**src/rtl/rr_sel_arbiter_pkg.sv**
```systemverilog
// rr_sel_arbiter_pkg: shared types and sizes for the round-robin 4:1 select arbiter
package rr_sel_arbiter_pkg;
  localparam int N_REQ = 4;
  localparam int SEL_W = 4;
  localparam int PTR_W = 2;
  typedef enum logic {IDLE, GRANT} state_t;
  function automatic logic [N_REQ-1:0] onehot(input logic [PTR_W-1:0] i);
    onehot = N_REQ'(1) << i;
  endfunction
endpackage

```
**src/rtl/rr_sel_arbiter_pick.sv**
```systemverilog
// rr_pick: combinational round-robin search; req -> first asserted index from ptr, plus found flag
module rr_pick
  import rr_sel_arbiter_pkg::*;
(
  input  logic [N_REQ-1:0] req,
  input  logic [PTR_W-1:0] ptr,
  output logic [PTR_W-1:0] idx,
  output logic             found
);
  logic [PTR_W-1:0] c;
  always_comb begin
    idx = '0;
    found = 1'b0;
    c = '0;
    for (int k = N_REQ - 1; k >= 0; k--) begin
      c = ptr + PTR_W'(k);
      if (req[c]) begin
        idx = c;
        found = 1'b1;
      end
    end
  end
endmodule

```
**src/rtl/rr_sel_arbiter.sv**
```systemverilog
// rr_sel_arbiter: round-robin arbiter driving a 4:1 select; ports clk, rst, req[3:0], done -> sel[3:0], grant[3:0], busy
module rr_sel_arbiter
  import rr_sel_arbiter_pkg::*;
#(
  parameter int HOLD_MAX = 8
) (
  input  logic             clk,
  input  logic             rst,
  input  logic [N_REQ-1:0] req,
  input  logic             done,
  output logic [SEL_W-1:0] sel,
  output logic [N_REQ-1:0] grant,
  output logic             busy
);
  state_t           state, state_n;
  logic [PTR_W-1:0] ptr, ptr_n, idx;
  logic [3:0]       cnt, cnt_n;
  logic [SEL_W-1:0] sel_n;
  logic             found, rel;
  rr_pick u_pick (.req(req), .ptr(ptr), .idx(idx), .found(found));
  always_comb begin
    state_n = state;
    ptr_n = ptr;
    cnt_n = cnt;
    sel_n = sel;
    rel = done || !req[sel[PTR_W-1:0]] || cnt == 4'(HOLD_MAX - 1);
    if (state == IDLE) begin
      if (found) begin
        state_n = GRANT;
        sel_n = {{(SEL_W - PTR_W){1'b0}}, idx};
        cnt_n = '0;
      end
    end else if (rel) begin
      // sel keeps the last owner so the downstream mux does not glitch
      state_n = IDLE;
      ptr_n = sel[PTR_W-1:0] + PTR_W'(1);
      cnt_n = '0;
    end else begin
      cnt_n = cnt + 4'd1;
    end
  end
  always_ff @(posedge clk) begin
    if (rst) begin
      state <= IDLE;
      ptr <= '0;
      cnt <= '0;
      sel <= '0;
      grant <= '0;
      busy <= 1'b0;
    end else begin
      state <= state_n;
      ptr <= ptr_n;
      cnt <= cnt_n;
      sel <= sel_n;
      grant <= state_n == GRANT ? onehot(sel_n[PTR_W-1:0]) : '0;
      busy <= state_n == GRANT;
    end
  end
endmodule
```
**config.mk**
```make
export PLATFORM = asap7
export DESIGN_NAME = rr_sel_arbiter
export DESIGN_NICKNAME = d
export VERILOG_FILES = /design/src/rtl/rr_sel_arbiter_pkg.sv /design/src/rtl/rr_sel_arbiter_pick.sv /design/src/rtl/rr_sel_arbiter.sv
export SDC_FILE = /design/constraint.sdc
export NUM_CORES = 1
export LEC_CHECK = 0
export ABC_AREA = 1
export BUFFER_PORTS_ARGS = -buffer_cell BUFx2_ASAP7_75t_R
export CELL_PAD_IN_SITES_DETAIL_PLACEMENT = 1
export CELL_PAD_IN_SITES_GLOBAL_PLACEMENT = 1
export CORE_UTILIZATION = 44
export CORNER = BC
export DETAILED_ROUTE_END_ITERATION = 16
export PLACE_DENSITY = 0.9
export SLEW_MARGIN = 5
export SYNTH_ARGS = -nofsm -noshare
export SYNTH_HDL_FRONTEND = slang
export SYNTH_SLANG_ARGS = --single-unit
```
**constraint.sdc**
```tcl
# times in ps, capacitances in fF
create_clock -name clk -period 280 [get_ports clk]
set_clock_uncertainty 10 [all_clocks]
set_input_delay 28 -clock clk [delete_from_list [all_inputs] [get_ports clk]]
set_output_delay 28 -clock clk [all_outputs]
set_load 2 [all_outputs]
```
==> impl_metrics.toml, run 1 <==
[logic_synthesis]
synth_top_cell_by_area = "DFFHQNx1_ASAP7_75t_R"
synth-adder-area-share_pct = 0
netlist_top_cells_area = "DFFHQNx1_ASAP7_75t_R (22%), AOI21x1_ASAP7_75t_R (12%), NAND2x2_ASAP7_75t_R (11%), NOR2x1_ASAP7_75t_R (10%), OAI21x1_ASAP7_75t_R (9.0%)"
share_of_synthesized_flip_flops_with_an_asynchronous_set_or_reset_pct = 0
post_synth_and_or_nand_nor_area_fraction_pct = 37.3
yosysWarnings = 1
synth-main-ff-cell = "DFFHQNx1_ASAP7_75t_R"
xor_xnor_portion_of_the_synthesized_cell_area_pct = 3.79
most_frequently_used_cell_type_in_the_post_synthesis_netlist = "INVx1_ASAP7_75t_R"
avgSynthCellArea_um2 = 0.117
fraction_of_the_mapped_netlist_area_in_compound_gates_pct = 23.5
netlist.area_leader.share_pct = 22.4
synth_seq_cells = 13
commonest_cells_in_the_synthesized_netlist = "INVx1_ASAP7_75t_R (22), NOR2x1_ASAP7_75t_R (20), AOI21x1_ASAP7_75t_R (17), NAND2x1_ASAP7_75t_R (16)"
largest_family_of_logic_cells_by_synthesized_area = "simple AND/OR/NAND/NOR gates"
ys_seq_area_share_pct = 22.4
synthCells = 145
synth_unique_cells = 20
syn-cell-area_um2 = 16.9

[timing]
setup_viol = 0
slew_headroom_pct = 72.9
rsz_0062_raised_after_global_routing = "false"
holdWs_ps = 1.02
worst_slew_pin_slew_ps = 86.9
maximum_frequency_from_static_timing_analysis_ghz = 4.23
finalCritPeriodShare_pct = 84.3
setup_tns_ps = 0
finalMaxSlewViolations = 0
hold_viol = 0
period_needed_ps = 236
setup_slack_ps = 43.9

[placement]
dpl_worst_slack_ps = 39.6
place.port_buffers = 13
place_congestion = 0.479
placed_cell_area_um2 = 18.6
detailed_place_hpwl_um = 256

[power_and_ir_drop]
vdd_ir_drop_max_v = 0.00388
power.density_nw_per_um2 = 17200
leakage_power_figure_nw = 11.0

[worst_setup_path]
required_ps = 299
timing.critical_path.from_type = "flop"
cp.buffers_inverters = 2
endpoint_kind = "flop"
worst_path_dominant_cell_family = "flip-flops"
reg2reg_depth = 10
worst_setup_path_startpoint = "ptr[0]$_SDFFE_PP0P_"
worst_r2r_startpoint = "ptr[0]$_SDFFE_PP0P_"
r2r_setup_slack_ps = 44
cp_max_fo = 8
timing.setup.critical_path_class = "reg2reg"
critPathMaxStageDelay_ps = 75
worstPathArrival_ps = 255
worst_r2r_endpoint = "grant[1]$_SDFF_PP0_"
timing.critical_path.cells = "BUFx3, NAND2x2, OAI21x1, NOR2x2, AOI21x1, NOR2x2, INVx2, OAI21x1, NAND2x2, NOR2x1"
critPathSlowestCell = "DFFHQNx1_ASAP7_75t_R"

[flow_run]
max_cap_violations = 0

[die]
boundary_pins = 16
chipHeight_um = 8.20
rows = 22
floorplan.die.width_um = 8.20
floorplan.die_area_um2 = 67.3
floorplan.initialDensity_pct = 46.3
core_area_um2 = 36.6

[clock_network]
cts_inserted_buffers = 3
clock_sink_count = 13
clkTransAtPathRegs_ps = 18
cts.repair.resized = 0
clk_latency_ps = 31
cts-root-to-sink-buffers = 2
htree_levels = 1
cts_hold_buf = 0
clockRootBuffer = "BUFx2_ASAP7_75t_R"
postCtsSetupBuffers = 0
tritoncts = "built"

[drt]
firstDrtPassIters = 2
dr_total_vias = 1104
via_per_inst = 5.41
drt-total-wl_um = 287
antenna_left = 0
drc_errors = 0
drt_first_iter_violations = 8
wl_per_cell_um = 1.41

[global_routing]
grtUsageTotal_pct = 5.89
global_route_wire_length_before_repair_um = 516
globalRouteOverflowTotal = 0
first_global_vias = 1254
grt_start_max_net_pins = 9

[layout]
antenna_diode_count = 0
layout.core_utilization_pct = 51.8
areaGrowthSynthToFinish_pct = 11.9
final_design_area_no_fill_um2 = 18.9
layout.area.seq_um2 = 3.79
drive_above_1_share_pct = 31.3
multiInputGateArea_um2 = 10.9
fillers = 297
finalNetCount = 168

[hold_path]
hold-path-endpoint = "cnt[1]$_SDFFE_PP0P_"
min-delay-start = "rst"
min_path_type = "in2reg"
hold_depth = 2

[status]
outcome = "complete, no violations"
kinds of logic (layout without fill, tap and decap cells):
family | after synthesis | in the layout
simple gates | 59 | 59
compound gates | 35 | 35
buf+inv | 33 | 47
flops | 13 | 13
xor+xnor | 4 | 4
other cells | 1 | 2
cell usage in the layout (no fill, tap or decap):
cell type             Yosys  layout
OA21x2_ASAP7_75t_R        3       3
OAI21x1_ASAP7_75t_R      13      13
NAND2x1_ASAP7_75t_R      16      16
INVx1_ASAP7_75t_R        22      22
DFFHQNx1_ASAP7_75t_R     13      13
NOR2x1_ASAP7_75t_R       20      20
NOR3x1_ASAP7_75t_R        1       1
AO21x1_ASAP7_75t_R        2       2
BUFx2_ASAP7_75t_R         4      17
NAND2x2_ASAP7_75t_R      13      13
OR4x1_ASAP7_75t_R         2       2
TIELOx1_ASAP7_75t_R       1       2
XOR2x2_ASAP7_75t_R        2       2
NOR2x2_ASAP7_75t_R        5       5
INVx2_ASAP7_75t_R         4       4
AOI21x1_ASAP7_75t_R      17      17
AND3x1_ASAP7_75t_R        2       2
XNOR2x2_ASAP7_75t_R       2       2
INVx8_ASAP7_75t_R         1       1
BUFx3_ASAP7_75t_R         0       3
routing by layer:
metal  wire [um]  track usage, %  vias up
M1             -               -      470
M2           106            11.1      597
M3           161            13.6       22
M4             7            1.35       15
M5            12            2.32        0
M6             0               0        0
M7             0               0        -
state kept, by name, indices dropped and copies added, names as in the netlist:
name / cells
cnt: 4
grant: 4
ptr: 2
sel: 2
state: 1
area by class of cell:
type	instances	share of cell area, %
clock buffer	4	1.54
timing repair buffer	16	6.39
sequential	13	20.0
inverter	27	7.08
multi-input combinational	98	57.7
tap	44	6.77
tie	2	0.462
worst register-to-register path, stage delays in order (launching register included):
cell,delay [ps]
DFFHQNx1_ASAP7_75t_R,75
BUFx3_ASAP7_75t_R,32
NAND2x2_ASAP7_75t_R,10
OAI21x1_ASAP7_75t_R,9
NOR2x2_ASAP7_75t_R,13
AOI21x1_ASAP7_75t_R,25
NOR2x2_ASAP7_75t_R,15
INVx2_ASAP7_75t_R,8
OAI21x1_ASAP7_75t_R,15
NAND2x2_ASAP7_75t_R,13
NOR2x1_ASAP7_75t_R,10
power by group:
| group | switching, mW | internal [mW] |
|---|---|---|
| logic | 0.115 | 0.0670 |
| clock network | 0.0229 | 0.0190 |
| registers | 0.0155 | 0.0863 |
stage by stage:
step	total power [mW]	cells
final	0.325	204
after global routing	0.337	204
after CTS	0.327	204
after detailed placement	0.287	200
after global placement	0.283	200
after floorplan	0.268	146
worst max-delay path by stage:
stage	slack [ps]	to	cells past startpoint
3_3_place_gp	43	grant[1]$_SDFF_PP0_	10
3_5_place_dp	40	grant[1]$_SDFF_PP0_	10
4_1_cts	44	grant[1]$_SDFF_PP0_	10
2_1_floorplan	80	grant[2]$_SDFF_PP0_	10
6_report	44	grant[1]$_SDFF_PP0_	10
5_1_grt	37	grant[1]$_SDFF_PP0_	10
Note: power is estimated with default switching activity, not from simulation.
==> run 2: changes to the inputs <==
ABC_AREA = 0   (was 1)
PLACE_DENSITY = 0.91   (was 0.9)
clock period = 230 ps   (was 280 ps; I/O delays follow)
==> run 2 against run 1 <==
Net effect:
- global-route usage is 0.27 points higher
- combinational power is 52% lower
- register-to-register slack worse by 15 ps
- wire length fell by 8.7%
- utilization fell by 0.26 points
- first-iteration DRC count rose by 130%
- total power is 25% lower
- flip-flop and latch count did not move
- clock-buffer cell count did not move
- critical path type unchanged
- largest cell class unchanged
- largest power group is now registers
==> impl_metrics.toml, run 2 <==
[die]
boundary_pins = 16
floorplan.die.width_um = 7.49
floorplan.die_area_um2 = 56.2
core_area_um2 = 29.5
floorplan.initialDensity_pct = 45.1
chipHeight_um = 7.49
rows = 20

[logic_synthesis]
synth-main-ff-cell = "DFFHQNx1_ASAP7_75t_R"
ys_seq_area_share_pct = 28.5
synth_unique_cells = 34
share_of_synthesized_flip_flops_with_an_asynchronous_set_or_reset_pct = 0
syn-cell-area_um2 = 13.3
synth_seq_cells = 13
netlist.area_leader.share_pct = 28.5
synthCells = 106
synth_top_cell_by_area = "DFFHQNx1_ASAP7_75t_R"
yosysWarnings = 1
netlist_top_cells_area = "DFFHQNx1_ASAP7_75t_R (29%), AO21x1_ASAP7_75t_R (4.6%), INVx1_ASAP7_75t_R (4.6%), OA211x2_ASAP7_75t_R (4.4%), OA21x2_ASAP7_75t_R (3.8%)"
commonest_cells_in_the_synthesized_netlist = "INVx1_ASAP7_75t_R (14), DFFHQNx1_ASAP7_75t_R (13), AO21x1_ASAP7_75t_R (7)"
avgSynthCellArea_um2 = 0.125
most_frequently_used_cell_type_in_the_post_synthesis_netlist = "INVx1_ASAP7_75t_R"

[worst_setup_path]
cp_max_fo = 9
endpoint_kind = "flop"
timing.setup.critical_path_class = "reg2reg"
worstPathArrival_ps = 221
required_ps = 251
timing.critical_path.from_type = "flop"

[clock_network]
clock_sink_count = 13
cts_hold_buf = 1
cts_inserted_buffers = 3
postCtsSetupBuffers = 0
clockRootBuffer = "BUFx2_ASAP7_75t_R"
clk_latency_ps = 31
cts.repair.resized = 0
cts-root-to-sink-buffers = 2
clkTransAtPathRegs_ps = 18
tritoncts = "built"
htree_levels = 1

[drt]
dr_total_vias = 961
drc_errors = 0
wl_per_cell_um = 1.65
firstDrtPassIters = 3
drt_first_iter_violations = 18
antenna_left = 0
via_per_inst = 6.04
drt-total-wl_um = 262

[global_routing]
grtUsageTotal_pct = 6.15
grt_start_max_net_pins = 10
global_route_wire_length_before_repair_um = 446
first_global_vias = 1035
globalRouteOverflowTotal = 0

[placement]
detailed_place_hpwl_um = 219
placed_cell_area_um2 = 14.8
place_congestion = 0.458
place.port_buffers = 13

[layout]
final_design_area_no_fill_um2 = 15.2
antenna_diode_count = 0
finalNetCount = 127
most-common-layout-cells = "BUFx2_ASAP7_75t_R (18), INVx1_ASAP7_75t_R (14), DFFHQNx1_ASAP7_75t_R (13)"
drive_above_1_share_pct = 37.8
biggestRegsByFlops = "cnt (4), grant (4)"
areaGrowthSynthToFinish_pct = 14.3
commonest_non_fill_non_tap_cell_in_the_layout = "BUFx2_ASAP7_75t_R"

[timing]
setup_tns_ps = 0
hold_viol = 0
slew_headroom_pct = 82.5
maximum_frequency_from_static_timing_analysis_ghz = 4.98
period_needed_ps = 201
worst_slew_pin_slew_ps = 55.9
rsz_0062_raised_after_global_routing = "false"
finalMaxSlewViolations = 0
finalCritPeriodShare_pct = 87.3
setup_viol = 0

[power_and_ir_drop]
leakage_power_figure_nw = 8.42
power.internal_uw = 161
power.clock.fraction_pct = 21.0
seq_power_share_pct = 43.4
power.combinational.fraction_pct = 35.6
vdd_ir_drop_max_v = 0.00673
sw_frac_of_total_pct = 34.3
p_sw_uw = 84.1
power.density_nw_per_um2 = 16200
totalPowerFinal_uw = 245

[status]
outcome = "complete, no violations"

[flow_run]
max_cap_violations = 0

[hold_path]
min_path_type = "in2reg"
-- run 2: worst paths after layout --
kind                             from             endpoint  slack, ps  cells after the start
hold / removal                    rst  cnt[1]$_SDFFE_PP0P_          6                      3
setup / recovery  ptr[0]$_SDFFE_PP0P_  grant[2]$_SDFF_PP0_         29                      5
setup reg to reg  ptr[0]$_SDFFE_PP0P_  grant[2]$_SDFF_PP0_         29                      5
hold reg to reg   cnt[3]$_SDFFE_PP0P_  cnt[3]$_SDFFE_PP0P_         28                      1
-- run 2: power by group through the flow --
stage	clock, mW	combinational (mW)	sequential [mW]
3_5_place_dp	0	0.0869	0.109
2_1_floorplan	0	0.0773	0.106
4_1_cts	0.0528	0.0874	0.106
6_report	0.0515	0.0873	0.106
3_3_place_gp	0	0.0849	0.109
5_1_grt	0.0561	0.0910	0.107
-- run 2: cell families after synthesis --
family / count (synthesis) / share of synthesized area, %
xor+xnor: 1 / 1.21
other cells: 1 / 0.329
compound gates: 30 / 29.5
buf+inv: 24 / 11.3
flops: 13 / 28.5
simple gates: 37 / 29.1
-- run 2: layout make-up --
cell class,instances,area (um^2)
Fill cell,224,14.3
Sequential cell,13,3.79
Tap cell,40,1.17
Tie cell,2,0.0875
Multi-Input combinational cell,68,7.95
Clock buffer,4,0.292
Inverter,17,0.787
Timing Repair Buffer,15,1.11
-- run 2: worst max-delay path, cell delays in order, from the launching register on --
cell	delay, ps
DFFHQNx1_ASAP7_75t_R	60
INVx1_ASAP7_75t_R	24
AO32x1_ASAP7_75t_R	32
OR3x1_ASAP7_75t_R	27
OR4x1_ASAP7_75t_R	31
AND4x1_ASAP7_75t_R	15
-- run 2: metrics by stage --
step                      util, %  worst slack [ps]  hold WS (ps)  instances
after floorplan                 -              41.6          25.8        107
after global placement       50.3              28.4          27.7        154
after detailed placement     50.3              27.6          28.2        154
after CTS                    51.5              30.6          4.03        159
after global routing         51.5              23.8          3.67        159
final                        51.5              29.2          5.62        159
-- run 2: routing by layer --
layer / track usage [%] / wire length, um / up-vias / part of all wire, %
M7: 0 / 0 / - / 0
M6: 0 / 0 / 0 / 0
M5: 2.89 / 11 / 0 / 4.2
M4: 1.31 / 8 / 13 / 3.1
M3: 13.9 / 145 / 31 / 55
M2: 11.6 / 97 / 522 / 37
M1: - / - / 395 / -
==> run 3: changes to the inputs <==
REMOVE_ABC_BUFFERS = 1   (was default)
==> run 3 against run 2 <==
Net effect:
- final cell count stayed put
- sequential power is essentially flat
- register-to-register slack better by 2 ps
- die area did not move
==> impl_metrics.toml, run 3 (synthesized netlist as in run 2, its figures left out) <==
[layout]
fillers = 207
most-common-layout-cells = "BUFx2_ASAP7_75t_R (18), INVx1_ASAP7_75t_R (14), DFFHQNx1_ASAP7_75t_R (13)"
commonest_non_fill_non_tap_cell_in_the_layout = "BUFx2_ASAP7_75t_R"
finalNetCount = 127
antenna_diode_count = 0
biggestRegsByFlops = "cnt (4), grant (4)"
areaGrowthSynthToFinish_pct = 14.3
layout.core_utilization_pct = 51.5
drive_above_1_share_pct = 37.8

[timing]
finalCritPeriodShare_pct = 86.3
setup_tns_ps = 0
worst_slew_pin_slew_ps = 55.3
slew_headroom_pct = 82.7
rsz_0062_raised_after_global_routing = "false"
finalMaxSlewViolations = 0
period_needed_ps = 198
maximum_frequency_from_static_timing_analysis_ghz = 5.04
setup_viol = 0
hold_viol = 0

[die]
rows = 20
floorplan.die_area_um2 = 56.2
core_area_um2 = 29.5
floorplan.die.width_um = 7.49
floorplan.initialDensity_pct = 45.1
chipHeight_um = 7.49
boundary_pins = 16

[clock_network]
cts_inserted_buffers = 3
clock_sink_count = 13
htree_levels = 1
clk_latency_ps = 32
tritoncts = "built"
cts-root-to-sink-buffers = 2
clockRootBuffer = "BUFx2_ASAP7_75t_R"
cts.repair.resized = 0
clkTransAtPathRegs_ps = 19

[drt]
drc_errors = 0
via_per_inst = 5.91
dr_total_vias = 939
wl_per_cell_um = 1.60
antenna_left = 0
drt_first_iter_violations = 20
drt-total-wl_um = 254
firstDrtPassIters = 4

[worst_setup_path]
critPathMaxStageDelay_ps = 60
worst_setup_path_startpoint = "ptr[0]$_SDFFE_PP0P_"
worstPathArrival_ps = 219
endpoint_kind = "flop"
timing.critical_path.from_type = "flop"
r2r_setup_slack_ps = 32
worst_r2r_endpoint = "grant[0]$_SDFF_PP0_"
cp_max_fo = 9
worst_r2r_startpoint = "ptr[0]$_SDFFE_PP0P_"
required_ps = 251
reg2reg_depth = 5
timing.critical_path.cells = "INVx1, AO32x1, OR3x1, OR4x1, AND4x1"
critPathSlowestCell = "DFFHQNx1_ASAP7_75t_R"
timing.setup.critical_path_class = "reg2reg"

[hold_path]
min-delay-start = "rst"
hold_depth = 3
min_path_type = "in2reg"
hold-path-endpoint = "cnt[1]$_SDFFE_PP0P_"

[global_routing]
grtUsageTotal_pct = 5.82
first_global_vias = 901
grt_start_max_net_pins = 10
globalRouteOverflowTotal = 0
global_route_wire_length_before_repair_um = 424

[placement]
place_congestion = 0.474
detailed_place_hpwl_um = 205
place.port_buffers = 13

[flow_run]
max_cap_violations = 0

[status]
outcome = "complete, no violations"

[power_and_ir_drop]
power.density_nw_per_um2 = 16200
leakage_power_figure_nw = 8.42
vdd_ir_drop_max_v = 0.00572
run 3: layer usage:
metal  vias to the layer above  wire, um  track usage, %
M7                           -         0               0
M6                           0         0               0
M5                           0         6            2.52
M4                           8        22            1.38
M3                          52       131            12.2
M2                         484        93            12.2
M1                         395         -               -
run 3: area by class of cell:
type | count | area [um^2] | area share [%]
inverters | 17 | 0.787 | 5.19
flip-flops and latches | 13 | 3.79 | 25.0
repair buffers | 15 | 1.11 | 7.30
clock buffers | 4 | 0.292 | 1.92
multi-input cells | 68 | 7.95 | 52.4
well taps | 40 | 1.17 | 7.68
tie cells | 2 | 0.0875 | 0.576
run 3: power breakdown:
group / total (mW) / switching (mW) / internal, mW
combinational: 0.0871 / 0.0460 / 0.0410
sequential: 0.106 / 0.00915 / 0.0968
clock: 0.0528 / 0.0296 / 0.0232
run 3: repair_timing:
| item | 4_1_cts | 5_1_grt |
|---|---|---|
| hold buffers | 1 | 0 |
| hold endpoints to repair | 3 | 0 |
| setup buffers | 0 | 0 |
run 3: worst max-delay path, delay by kind of cell (launching register included):
family                 cells  cell delay (ps)
and+or+nand+nor            3               72
DFF                        1               60
AOI/OAI and AO/OA          1               32
buffers and inverters      1               24
run 3: metrics by stage:
step	setup slack [ps]	instances	hold slack [ps]	instance area, um^2	power (mW)
after CTS	33.3	159	4.20	15.2	0.247
after global routing	25.7	159	4.25	15.2	0.255
after detailed placement	28.3	154	28.1	14.8	0.196
final	31.6	159	4.41	15.2	0.246
after global placement	29.0	154	27.1	14.8	0.194
after floorplan	40.2	100	7.73	12.6	0.176
run 3: worst max path at each step:
stage / depth (start not counted) / slack [ps] / endpoint
final: 5 / 32 / grant[0]$_SDFF_PP0_
after CTS: 5 / 33 / grant[0]$_SDFF_PP0_
after detailed placement: 5 / 28 / sel[0]$_SDFF_PP0_
after global placement: 5 / 29 / sel[0]$_SDFF_PP0_
after floorplan: 5 / 40 / sel[0]$_SDFF_PP0_
after global routing: 5 / 26 / grant[2]$_SDFF_PP0_
